### src/rtl/store_buf_pkg.sv
// Shared entry layout, width codes and default depth for the posted-store buffer.
// Width codes mirror the CPU-wide definitions; the buffer only carries them through.
`ifndef SB_DEPTH
`define SB_DEPTH 4
`endif

package store_buf_pkg;

   localparam int SB_DEPTH_DEF = `SB_DEPTH;

   localparam logic [2:0] OP_WD = 3'd0;
   localparam logic [2:0] OP_HF = 3'd1;
   localparam logic [2:0] OP_BT = 3'd2;

   typedef struct packed {
      logic [31:0] ax;
      logic [31:0] x;
      logic [2:0]  op;
      logic [31:0] pc;
   } entry_t;

endpackage

### src/rtl/store_buf.sv
// Posted-store FIFO in front of dm: accepted stores drain in order one edge later at the earliest,
// st_full holds the CPU when DEPTH stores are pending, and loads hitting a pending word are stalled.
module store_buf
   import store_buf_pkg::*;
#(
   parameter int DEPTH = SB_DEPTH_DEF,
   parameter int PW    = $clog2(DEPTH)
) (
   input  logic        clk,
   input  logic        rst,
   input  logic        st_en,
   input  logic [31:0] st_ax,
   input  logic [31:0] st_x,
   input  logic [2:0]  st_op,
   input  logic [31:0] st_pc,
   output logic        st_full,
   input  logic        ld_en,
   input  logic [31:0] ld_ax,
   output logic        ld_stall,
   input  logic        dm_busy,
   output logic        dm_en,
   output logic [31:0] dm_ax,
   output logic [31:0] dm_x,
   output logic [2:0]  dm_op,
   output logic [31:0] dm_pcw,
   output logic        empty
);

   localparam logic [PW:0] FULL_CNT = (PW+1)'(DEPTH);

   entry_t           ent_q [DEPTH];
   logic [DEPTH-1:0] vld_q, vld_d;
   logic [PW-1:0]    head_q, head_d;
   logic [PW-1:0]    tail_q, tail_d;
   logic [PW:0]      cnt_q, cnt_d;
   logic             enq, deq;
   entry_t           head_ent;
   logic [DEPTH-1:0] hit;
   logic             unused_ld;

   assign st_full  = (cnt_q == FULL_CNT);
   assign empty    = (cnt_q == '0);
   assign enq      = st_en && !st_full;
   assign dm_en    = !empty && !dm_busy;
   assign deq      = dm_en;

   assign head_ent = empty ? '0 : ent_q[head_q];
   assign dm_ax    = head_ent.ax;
   assign dm_x     = head_ent.x;
   assign dm_op    = head_ent.op;
   assign dm_pcw   = head_ent.pc;

   // Word compare over the 4 KiB window dm aliases into; byte lanes are ignored.
   for (genvar g = 0; g < DEPTH; g++) begin : g_cmp
      assign hit[g] = vld_q[g] && (ent_q[g].ax[11:2] == ld_ax[11:2]);
   end
   assign ld_stall  = ld_en && (|hit);
   assign unused_ld = ^{ld_ax[31:12], ld_ax[1:0]};

   always_comb begin
      head_d = head_q;
      tail_d = tail_q;
      cnt_d  = cnt_q;
      vld_d  = vld_q;
      if (enq) begin
         vld_d[tail_q] = 1'b1;
         tail_d        = tail_q + PW'(1);
      end
      if (deq) begin
         vld_d[head_q] = 1'b0;
         head_d        = head_q + PW'(1);
      end
      case ({enq, deq})
         2'b10:   cnt_d = cnt_q + (PW+1)'(1);
         2'b01:   cnt_d = cnt_q - (PW+1)'(1);
         default: cnt_d = cnt_q;
      endcase
   end

   always_ff @(posedge clk) begin
      if (rst) begin
         head_q <= '0;
         tail_q <= '0;
         cnt_q  <= '0;
         vld_q  <= '0;
      end else begin
         head_q <= head_d;
         tail_q <= tail_d;
         cnt_q  <= cnt_d;
         vld_q  <= vld_d;
      end
   end

   // Payload needs no reset: it is only observed through valid bits and the count.
   always_ff @(posedge clk) begin
      if (enq) begin
         ent_q[tail_q] <= '{ax: st_ax, x: st_x, op: st_op, pc: st_pc};
      end
   end

endmodule

### config.mk
export PLATFORM = asap7
export DESIGN_NAME = store_buf
export DESIGN_NICKNAME = d
export VERILOG_FILES = /design/src/rtl/store_buf_pkg.sv /design/src/rtl/store_buf.sv
export SDC_FILE = /design/constraint.sdc
export NUM_CORES = 1
export LEC_CHECK = 0
export BUFFER_PORTS_ARGS = -buffer_cell BUFx2_ASAP7_75t_R
export CELL_PAD_IN_SITES_DETAIL_PLACEMENT = 0
export CELL_PAD_IN_SITES_GLOBAL_PLACEMENT = 1
export CORE_ASPECT_RATIO = 0.7
export CORE_MARGIN = 1.2
export CORE_UTILIZATION = 52
export CORNER = BC
export CTS_BUF_LIST = BUFx2_ASAP7_75t_R
export DETAILED_ROUTE_END_ITERATION = 10
export GPL_ROUTABILITY_DRIVEN = 1
export PLACE_DENSITY_LB_ADDON = 0.1
export SLEW_MARGIN = 20
export SYNTH_ARGS = -nofsm -noshare
export SYNTH_HDL_FRONTEND = slang
export SYNTH_SLANG_ARGS = --single-unit
### constraint.sdc
# times in ps, capacitances in fF
create_clock -name clk -period 335 [get_ports clk]
set_input_delay 0 -clock clk [delete_from_list [all_inputs] [get_ports clk]]
set_output_delay 0 -clock clk [all_outputs]
set_load 0.5 [all_outputs]
After elaboration in Yosys (flattened, before gate mapping) --
Memories as Yosys holds them, arrays and structs flattened. A register that Yosys moved wholly into a read port is not among the register bits. Index checks and enable logic that the tools add are counted. Widths: inputs -> output; s select.
Operators by class: bitwise logic cells 3, multiplexer cells 12, magnitude comparators 4, reduce and logical (&&, ||, !) cells 15, equal/unequal tests 7, $add $sub $neg 4
Operators with widths (count):
- $mux 99 | 1
- $eq 10x10->1 | 4
- $logic_and 1x1->1 | 9
- $mux 4 | 2
- $lt 2x3->1 const B | 2
- $pmux 3 s2 | 1
- $add 2x1->2 const B | 2
- $and 4x4->4 | 1
- $demux 1 s2 | 2
- $ge 2x1->1 const B | 2
- $mux 1 | 4
- $mux 2 | 2
- $not 4->4 | 1
- $or 4x4->4 | 1
- $reduce_or 4->1 | 1
- $add 3x1->3 const B | 1
- $eq 3x3->1 const B | 1
- $logic_not 1->1 | 3
- $logic_not 3->1 | 1
- $sub 3x1->3 const B | 1
- $eq 2x1->1 const B | 1
- $eq 2x2->1 const B | 1
- $reduce_bool 2->1 | 1
Word-level totals: word-level logic and storage cells 50, memories 1, register bits after elaboration 11, RAM bits 396
Memory list:
- ent_q | words 4, width 99, read ports 5, clocked after memory_dff 1, write ports 1, RTL line store_buf.sv:31 | entry_t ent_q [DEPTH];

Logic depth before layout (Yosys ltp) --
Gate-level depths: netlist (run 1).
word-level depth 8, gate-level depth with buffers 8, depth with buffers taken out 7

Worst setup path after synthesis (run 1) --
No wires, ideal clock.
kind register -> register, start register cnt_q[0], end memory ent_q[2][89] in the netlist's numbering, setup time 15.0 ps, data required time 320.0 ps, slack 140.2 ps, cell stages (with the launch flop) 9, clock period less this slack 194.8 ps, arrival time 179.7 ps, cell sequence DFFHQNx1 -> NAND2x2 -> OA21x2 -> AND3x1 -> BUFx3 -> BUFx6f -> BUFx6f -> AND2x2 -> AO21x2
On the way: word-level cells in the longest chain between the ends 5
RTL lines:
- from (decl) | RTL line store_buf.sv:35 | logic [PW:0] cnt_q, cnt_d;
- from (signal assigned) | RTL line store_buf.sv:89 | cnt_q <= cnt_d;
- $eq 3x3->1 | RTL line store_buf.sv:41 | assign st_full = (cnt_q == FULL_CNT);
- $logic_not 1->1 | RTL line store_buf.sv:43 | assign enq = st_en && !st_full;
- $logic_and 1x1->1 | RTL line store_buf.sv:43
- $mux 1 | RTL line store_buf.sv:96 | if (enq) begin
- $mux 1 (implied by the code) | RTL line store_buf.sv:97 | ent_q[tail_q] <= '{ax: st_ax, x: st_x, op: st_op, pc: st_pc};
- to (decl) | RTL line store_buf.sv:31
No other way between the ends.

==> results_dict.tcl, run 1 <==
set metrics [dict create \
    tritoncts "done" \
    start_util_pct 53.1 \
    sw_frac_of_total_pct 30.5 \
    nNetsFinal 3268 \
    coreArea_um2 518 \
    cp.arrival_ps 302 \
    synth_comb_area_leader "compound AO/OA/AOI/OAI gates" \
    dp_hpwl_um 3460 \
    synth_largest_area_cell "DFFHQNx1" \
    cts_buffers 70 \
    worstMarginPinSlew_ps 151 \
    syn_avg_cell_area_um2 0.127 \
    clock_power_share_pct 14.5 \
    p_leak_nw 217 \
    netlist.area_leader.share_pct 43.3 \
    htree_levels 3 \
    clk_pin_slew_ps 20 \
    worst-setup-path-type "flip-flop to output port" \
    yosys_warnings 1 \
    post_route_cells_drive_above_1_share_pct 51.4 \
    register_area_um2 119 \
    fmax_mhz 3310 \
    io_pins 239 \
    synthTopCellsByCount "409 x DFFHQNx1, 389 x AO21x1, 299 x NOR2x1" \
    fillerInstances 2751 \
    rsz0062_at_grt "no" \
    yosys.area_share.simple_pct 20.1 \
    syn-cell-area_um2 275 \
    drc 0 \
    slew_viol_final 0 \
    max-vdd-ir-drop_uv 7820 \
    finalCritPeriodShare_pct 90.2 \
    gp_congestion 0.540 \
    multiInputGateArea_um2 133 \
    synth.area.top_cells "DFFHQNx1 43%, AO21x1 12%, NOR2x1 9.5%" \
    clk_latency_ps 77 \
    drt-total-wl_um 6400 \
    end_kind "output port" \
    grt_pass1_wl_um 9460 \
    critPathLaunchType "flip-flop" \
    p_comb_share_pct 37.9 \
    vias 22135 \
    worst_path_largest_cell_delay_ps 79 \
    crit_required_ps 335 \
    synth_compound_area_share_pct 25.7 \
    cts_sinks 409 \
    path_cells "BUFx24 -> OA211x2 -> OA21x2 -> BUFx2" \
    place_area_um2 288 \
    first_iter_violations 454 \
    synth_xor_area_share_pct 2.28 \
    ys_types 31 \
    cap_violations 0 \
    finalHoldViolations 0 \
    first_pass_iters 4 \
    wl_m3_um 3030 \
    row_count 70 \
    hold_class "input port to flip-flop" \
    worstPathMaxFanout 68 \
    synthesis.instances 2172 \
    grt_pass1_vias 19338 \
    pwr-share-seq_pct 47.6 \
    synthFlopType "DFFHQNx1" \
    wl_m4_um 562 \
    synth.yosys.seq_area_share_pct 43.3 \
    drt-wirelength-per-cell_um 1.92 \
    p_int_w 0.00492 \
    slowest_stage "DFFHQNx3" \
    die_w_um 29.9 \
    area_delta_synth_final_pct 28.3 \
    skew_ps 5.45 \
    async_reset_ff_share_pct 0 \
    port_buffers 216 \
    slew_headroom_pct 52.9 \
    grt_overflow 0 \
    synth_seq_cells 409 \
    fp.dieH_um 21.7 \
    antenna-diode-count 0 \
    status "finished clean" \
    die_area_um2 648 \
    syn-num-nets 2308 \
    finalSetupViolations 0 \
    drtAntennaViolNets 0 \
    groute.usage.overall_pct 11.1 \
    wl_m2_um 2580 \
    design_area_um2 353 \
    yosysMostFrequentCell "DFFHQNx1" \
    synth_fa_ha_area_share_pct 0 \
    fin_crit_ps 302 \
    net-switching-power_w 0.00216 \
    grt_max_degree 100 \
    max-clock-path-buffers 3 \
    p_per_area_nw_per_um2 20100 \
    vias_per_cell 6.63 \
    clockRootBuffer "BUFx2" \
    final.setup.tns_ps 0 \
]
worst max-delay path, delay by kind of cell (launching register included):
kind	cells	cell delay, ps
buffers and inverters	2	50
DFF	1	79
AOI/OAI and AO/OA	2	61
what timing repair did:
action	CTS	global route
hold buffers	509	287
endpoints found under the setup margin	0	3
endpoints found under the hold margin	409	229
resized for setup	0	0
setup buffers	0	1
routing by layer:
layer	vias to the layer above	part of all wire [%]	GRT usage, %
M4	254	8.8	3.18
M1	9050	-	-
M2	11712	40	26.4
M3	1117	47	21.9
M5	2	3.5	2.72
M7	-	0	0
M6	0	0	0
placed cells by master, fill, tap and decap left out, types with 2 or more instances in the layout:
cell type / count
BUFx2: 1106
DFFHQNx1: 407
AO21x1: 389
NOR2x1: 299
INVx1: 210
OA211x2: 203
NAND2x1: 200
OA21x2: 104
AND2x2: 103
XOR2x2: 35
BUFx6f: 25
BUFx3: 15
INVx2: 9
AND4x1: 9
AO21x2: 8
AND3x1: 6
OAI21x1: 4
OR3x1: 3
XNOR2x2: 3
AOI21x1: 3
AO221x1: 2
AO32x1: 2
AND2x4: 2
BUFx24: 2
stage by stage:
stage	cells	power [W]	worst slack, ps	util (%)	hold WS [ps]
6_report	3339	0.00709	32.9	68.2	8.22
3_3_place_gp	2439	0.00574	95.8	55.5	11.5
5_1_grt	3339	0.00734	13.9	68.2	-0.889
4_1_cts	3051	0.00697	29.6	64.1	-67.8
3_5_place_dp	2439	0.00577	93.5	55.5	12.0
2_1_floorplan	2172	0.00538	140	-	-5.27
path summary, 6_finish.rpt:
check / depth (start not counted) / from / slack, ps / to
hold / removal: 8 / st_ax[29] / 8 / ent_q[3][96]$_DFFE_PP_
setup reg to reg: 7 / cnt_q[1]$_SDFFE_PP0P_ / 76 / ent_q[3][13]$_DFFE_PP_
hold reg to reg: 2 / ent_q[2][28]$_DFFE_PP_ / 45 / ent_q[2][28]$_DFFE_PP_
setup / recovery: 4 / flip-flop / 33 / dm_ax[17]
power by group through the flow:
stage	combinational [W]	sequential [W]	clock (W)
after global placement	0.00231	0.00344	0
final	0.00268	0.00338	0.00103
after detailed placement	0.00232	0.00344	0
after global routing	0.00282	0.00341	0.00111
after CTS	0.00255	0.00338	0.00104
after floorplan	0.00198	0.00340	0
kinds of logic (layout without fill, tap and decap cells):
family / after synthesis / in the layout
AOI/OAI and AO/OA: 717 / 717
and+or+nand+nor: 629 / 629
DFF: 409 / 409
buffers and inverters: 378 / 1369
xor gates and xnor gates: 39 / 39
final cells by class:
cell class              count  area share [%]
multi-input cells        1385            37.5
clock buffers              94            1.94
clock inverters             9           0.153
inverters                 212            2.64
repair buffers           1054            22.5
well taps                 176            1.45
flip-flops and latches    409            33.8
flip-flops by register name, indices dropped and copies added (netlist names), named ones only:
register / flops
vld_q: 4
cnt_q: 3
tail_q: 2
ent_q: 396
head_q: 2
Power figures use the tool's default switching activity.
==> run 2, diff against run 1 <==
- ABC_CLOCK_PERIOD_IN_PS: not set -> 335
- REMOVE_ABC_BUFFERS: not set -> 1
==> run 2 against run 1 <==
- global-route usage up 0.24 points
- setup slack lost 5.1 ps
- sequential share of layout area is 0.22 points lower
- critical path type unchanged
==> results_dict.tcl, run 2 (same netlist as run 1, synthesis figures left out) <==
set metrics [dict create \
    status "finished clean" \
    design_area_um2 356 \
    layout_commonest_cell "BUFx2" \
    clk_pin_slew_ps 21 \
    fillerInstances 2760 \
    drt-wirelength-per-cell_um 1.91 \
    wl_m3_um 3070 \
    tritoncts "done" \
    vias_per_cell 6.63 \
    cts_setup_buffers 0 \
    ctsHoldBuffers 514 \
    worstPathMaxFanout 32 \
    groute.usage.overall_pct 11.4 \
    grt_overflow 0 \
    slew_viol_final 0 \
    post_route_cells_drive_above_1_share_pct 52.0 \
    htree_levels 3 \
    cts_sinks 409 \
    r2r_slack_ps 74 \
    end_kind "output port" \
    cp.arrival_ps 307 \
    worstMarginPinSlew_ps 134 \
    setup_ws_ps 27.8 \
    drc 0 \
    min-delay-start "st_pc[3]" \
    io_pins 239 \
    cap_violations 0 \
    slew_headroom_pct 58.0 \
    register_area_um2 119 \
    wl_m4_um 616 \
    final.setup.tns_ps 0 \
    grt_pass1_wl_um 9610 \
    first_pass_iters 5 \
    die_w_um 29.9 \
    drtAntennaViolNets 0 \
    place_area_um2 287 \
    multiInputGateArea_um2 133 \
    nNetsFinal 3292 \
    clockRootBuffer "BUFx2" \
    cts_buffers 69 \
    startpoint "cnt_q[2]$_SDFFE_PP0P_" \
    largest_register "ent_q" \
    finalCritPeriodShare_pct 91.7 \
    row_count 70 \
    worst-setup-path-type "flip-flop to output port" \
    max-clock-path-buffers 3 \
    final_cell_mix "1143 x BUFx2, 407 x DFFHQNx1, 389 x AO21x1, 299 x NOR2x1, 210 x INVx1" \
    area_delta_synth_final_pct 29.1 \
    grt_pass1_vias 19747 \
    fin_cells 3378 \
    largestRegisters "ent_q: 396 flops, vld_q: 4 flops, cnt_q: 3 flops" \
    p_leak_nw 217 \
    die_area_um2 648 \
    coreArea_um2 518 \
    start_util_pct 53.1 \
    rsz0062_at_grt "no" \
    hold_class "input port to flip-flop" \
    vias 22390 \
    finalSetupViolations 0 \
    fmax_mhz 3260 \
    max-vdd-ir-drop_uv 8310 \
    drt-total-wl_um 6460 \
    finalHoldViolations 0 \
    p_per_area_nw_per_um2 20200 \
    antenna-diode-count 0 \
    dp_hpwl_um 3500 \
    fp.dieH_um 21.7 \
    clk_latency_ps 78 \
    grt_max_degree 100 \
    gp_congestion 0.545 \
    r2r-start "cnt_q[1]$_SDFFE_PP0P_" \
    first_iter_violations 389 \
    crit_required_ps 335 \
    largest_reg_flops 396 \
    wl_m2_um 2550 \
    dp.cells 2438 \
    pre_cts_slack_ps 93.6 \
    fin_crit_ps 307 \
    port_buffers 216 \
    utilization_pct 68.6 \
    skew_ps 5.47 \
    critPathLaunchType "flip-flop" \
    cts_resized 0 \
    top_layer_used "M5" \
]
## run 2: cell count changes in the layout (fill, tap and decap cells not counted), sizes merged
cell	previous run	this run
BUF	1148	1183
INV	221	225
## run 2: cell type report
class / instances / share of cell area [%]
inverters: 212 / 2.62
clock inverters: 13 / 0.217
clock buffers: 104 / 2.13
repair buffers: 1079 / 22.8
multi-input cells: 1385 / 37.3
well taps: 176 / 1.44
flip-flops and latches: 409 / 33.5
## run 2: critical path, stage by stage (launching register included)
cell	delay, ps
DFFHQNx1	50
INVx1	22
OR2x2	50
BUFx3	49
OA21x2	25
BUFx2	13
## run 2: worst paths after layout
path / to / cells after the start
max: dm_ax[16] / 5
min: ent_q[1][3]$_DFFE_PP_ / 8
max reg2reg: ent_q[3][87]$_DFFE_PP_ / 7
min reg2reg: ent_q[2][5]$_DFFE_PP_ / 2
## run 2: metal layers
| metal | GRT usage (%) | vias to the layer above |
|---|---|---|
| M6 | 0 | 0 |
| M2 | 26.4 | 11860 |
| M1 | - | 9114 |
| M7 | 0 | - |
| M3 | 22.6 | 1153 |
| M4 | 3.61 | 263 |
| M5 | 2.70 | 0 |
## run 2: power by group
group	switching [W]	total, W	internal (W)
clock	0.000684	0.00110	0.000414
sequential	0.000441	0.00338	0.00293
combinational	0.00108	0.00270	0.00163
## run 2: stage by stage
stage	hold slack, ps	total power (W)
after floorplan	-5.27	0.00564
after global placement	11.6	0.00574
after detailed placement	11.6	0.00576
after CTS	-69.0	0.00704
after global routing	0.725	0.00743
final	8.64	0.00718
==> run 3, diff against run 2 <==
- ABC_CLOCK_PERIOD_IN_PS: 335 -> 260
- CORE_UTILIZATION: 52 -> 43
- clock period: 335 -> 260 ps (I/O delays scaled with it)
==> run 3 against run 2 <==
- setup slack lost 24 ps
- combinational power is 36% higher
- first-iteration DRC count grew 9.8%
- count of clock-buffer cells in the layout decreased by 13
- worst hold slack worse by 0.16 ps
- total power grew 30%
- routed wire length up 7.0%
- non-clock buffer count rose by 26
- clock skew increased by 0.35 ps
- clock power rose by 19%
- cell area rose by 2.9%
- largest power group unchanged
==> results_dict.tcl, run 3 (same netlist as run 1, synthesis figures left out) <==
set metrics [dict create \
    design_area_um2 366 \
    final_cell_mix "1086 x BUFx2, 405 x DFFHQNx1, 389 x AO21x1, 299 x NOR2x1, 210 x INVx1" \
    total_power_w 0.00933 \
    end_kind "output port" \
    clockRootBuffer "BUFx2" \
    slowest_stage "DFFHQNx3" \
    crit_required_ps 260 \
    start_util_pct 43.9 \
    fin_crit_ps 256 \
    worst_path_largest_cell_delay_ps 49 \
    whs_ps 8.48 \
    grt_overflow 0 \
    min-delay-start "st_ax[28]" \
    cp.arrival_ps 256 \
    path_cells "BUFx6f -> BUFx12f -> BUFx12f -> NAND2x1 -> OA211x2 -> OA21x2 -> BUFx2" \
    worst-setup-path-type "flip-flop to output port" \
    grt_max_degree 100 \
    vias 22541 \
    clk_pin_slew_ps 18 \
    sw_frac_of_total_pct 30.5 \
    die_w_um 32.7 \
    critPathLaunchType "flip-flop" \
    vias_per_cell 6.63 \
    cpMostUsedCell "BUFx12f" \
    slew_viol_final 0 \
    clock_power_share_pct 14.1 \
    status "finished clean" \
    timing.rr.end "ent_q[1][50]$_DFFE_PP_" \
    fmax_mhz 3900 \
    slew_headroom_pct 48.7 \
    ff2ff_path_depth 7 \
    p_int_w 0.00648 \
    m4_usage_pct 2.53 \
    drt-wirelength-per-cell_um 2.03 \
    r2r_slack_ps 29 \
    use_m2_pct 23.3 \
    dp_hpwl_um 3640 \
    r2r-start "tail_q[0]$_SDFFE_PP0P_" \
    clk_latency_ps 77 \
    utilization_pct 58.3 \
    skew_ps 5.82 \
    area_delta_synth_final_pct 32.9 \
    pwr-share-seq_pct 46.6 \
    grt_pass1_wl_um 9960 \
    nNetsFinal 3321 \
    finalSetupViolations 0 \
    cts_buffers 71 \
    gp_congestion 0.554 \
    htree_levels 3 \
    fillerInstances 3402 \
    largest_reg_flops 396 \
    grt.busiest_layer "M2" \
    place_area_um2 290 \
    drt-total-wl_um 6920 \
    max-clock-path-buffers 3 \
    worstPathMaxFanout 20 \
    max-vdd-ir-drop_uv 8330 \
    holdPathEnd "ent_q[0][95]$_DFFE_PP_" \
    p_leak_nw 239 \
    largest_register "ent_q" \
    net-switching-power_w 0.00285 \
    coreArea_um2 628 \
    worstMarginPinSlew_ps 164 \
    grt_use_m3_pct 19.7 \
    p_per_area_nw_per_um2 25500 \
    largestRegisters "ent_q: 396 flops, vld_q: 4 flops, cnt_q: 3 flops" \
    antenna-diode-count 0 \
    finalHoldViolations 0 \
    groute.usage.overall_pct 9.88 \
    drtAntennaViolNets 0 \
    io_pins 239 \
    crit_family "buffers and inverters" \
    hold_class "input port to flip-flop" \
    rsz0062_at_grt "yes" \
    crit_buf_inv 4 \
    post_route_cells_drive_above_1_share_pct 52.5 \
    final.setup.tns_ps 0 \
    row_count 77 \
    fp.dieH_um 23.6 \
    first_iter_violations 427 \
    port_buffers 216 \
    finalCritPeriodShare_pct 98.6 \
    grt_pass1_vias 19834 \
    p_comb_share_pct 39.3 \
    first_pass_iters 4 \
    min_path_cells 8 \
    tritoncts "done" \
    drc 0 \
    die_area_um2 770 \
    cap_violations 0 \
    layout_commonest_cell "BUFx2" \
    cts_sinks 409 \
]
[run 3: worst reg2reg max path, stage by stage, from the launching register on]
cell and delay, ps:
DFFHQNx1 49, INVx1 13, OA211x2 35, AND2x4 34
BUFx6f 39, NOR2x1 27, AO21x1 13, BUFx2 13
[run 3: power by group through the flow]
stage / clock network, W / registers, W / logic, W
floorplan: 0 / 0.00446 / 0.00281
global route: 0.00142 / 0.00439 / 0.00385
global placement: 0 / 0.00443 / 0.00302
CTS: 0.00134 / 0.00435 / 0.00341
detailed placement: 0 / 0.00443 / 0.00304
finish: 0.00131 / 0.00435 / 0.00367
[run 3: stage by stage]
step	setup slack, ps	std cells
5_1_grt	-12.5	3402
2_1_floorplan	-771	2006
3_3_place_gp	40.9	2466
3_5_place_dp	37.8	2466
4_1_cts	-1.34	3094
6_report	3.71	3402
[run 3: per-layer routing]
layer,vias to the layer above,routed length (um)
M7,-,0
M6,0,0
M5,0,230
M4,239,528
M3,1086,3290
M2,12067,2870
M1,9149,-
[run 3: what timing repair did]
action / in CTS / in global routing
gates cloned: 5 / 17
setup buffers: 9 / 14
hold endpoints to repair: 409 / 222
hold buffers: 517 / 277
gates resized for setup: 40 / 72
pin swaps: 10 / 57
endpoints found under the setup margin: 100 / 100
[run 3: cell type report]
| type | instances | area, um^2 | share of cell area, % |
|---|---|---|---|
| well taps | 193 | 5.63 | 1.54 |
| repair inverters | 1 | 0.0875 | 0.0239 |
| clock inverters | 6 | 0.394 | 0.108 |
| repair buffers | 1105 | 91.2 | 24.9 |
| flip-flops and latches | 409 | 119 | 32.6 |
| multi-input cells | 1385 | 133 | 36.4 |
| clock buffers | 91 | 6.63 | 1.81 |
| inverters | 212 | 9.46 | 2.58 |
[run 3: worst max-delay path by stage]
| stage | cells past startpoint | startpoint | end | slack (ps) |
|---|---|---|---|---|
| 3_3_place_gp | 6 | cnt_q[0]$_SDFFE_PP0P_ | ent_q[2][97]$_DFFE_PP_ | 41 |
| 3_5_place_dp | 6 | cnt_q[0]$_SDFFE_PP0P_ | ent_q[2][63]$_DFFE_PP_ | 38 |
| 5_1_grt | 7 | flip-flop | dm_x[6] | -12 |
| 2_1_floorplan | 2 | flip-flop | dm_ax[0] | -771 |
| 6_report | 7 | flip-flop | dm_x[5] | 4 |
| 4_1_cts | 6 | flip-flop | dm_x[13] | -1 |
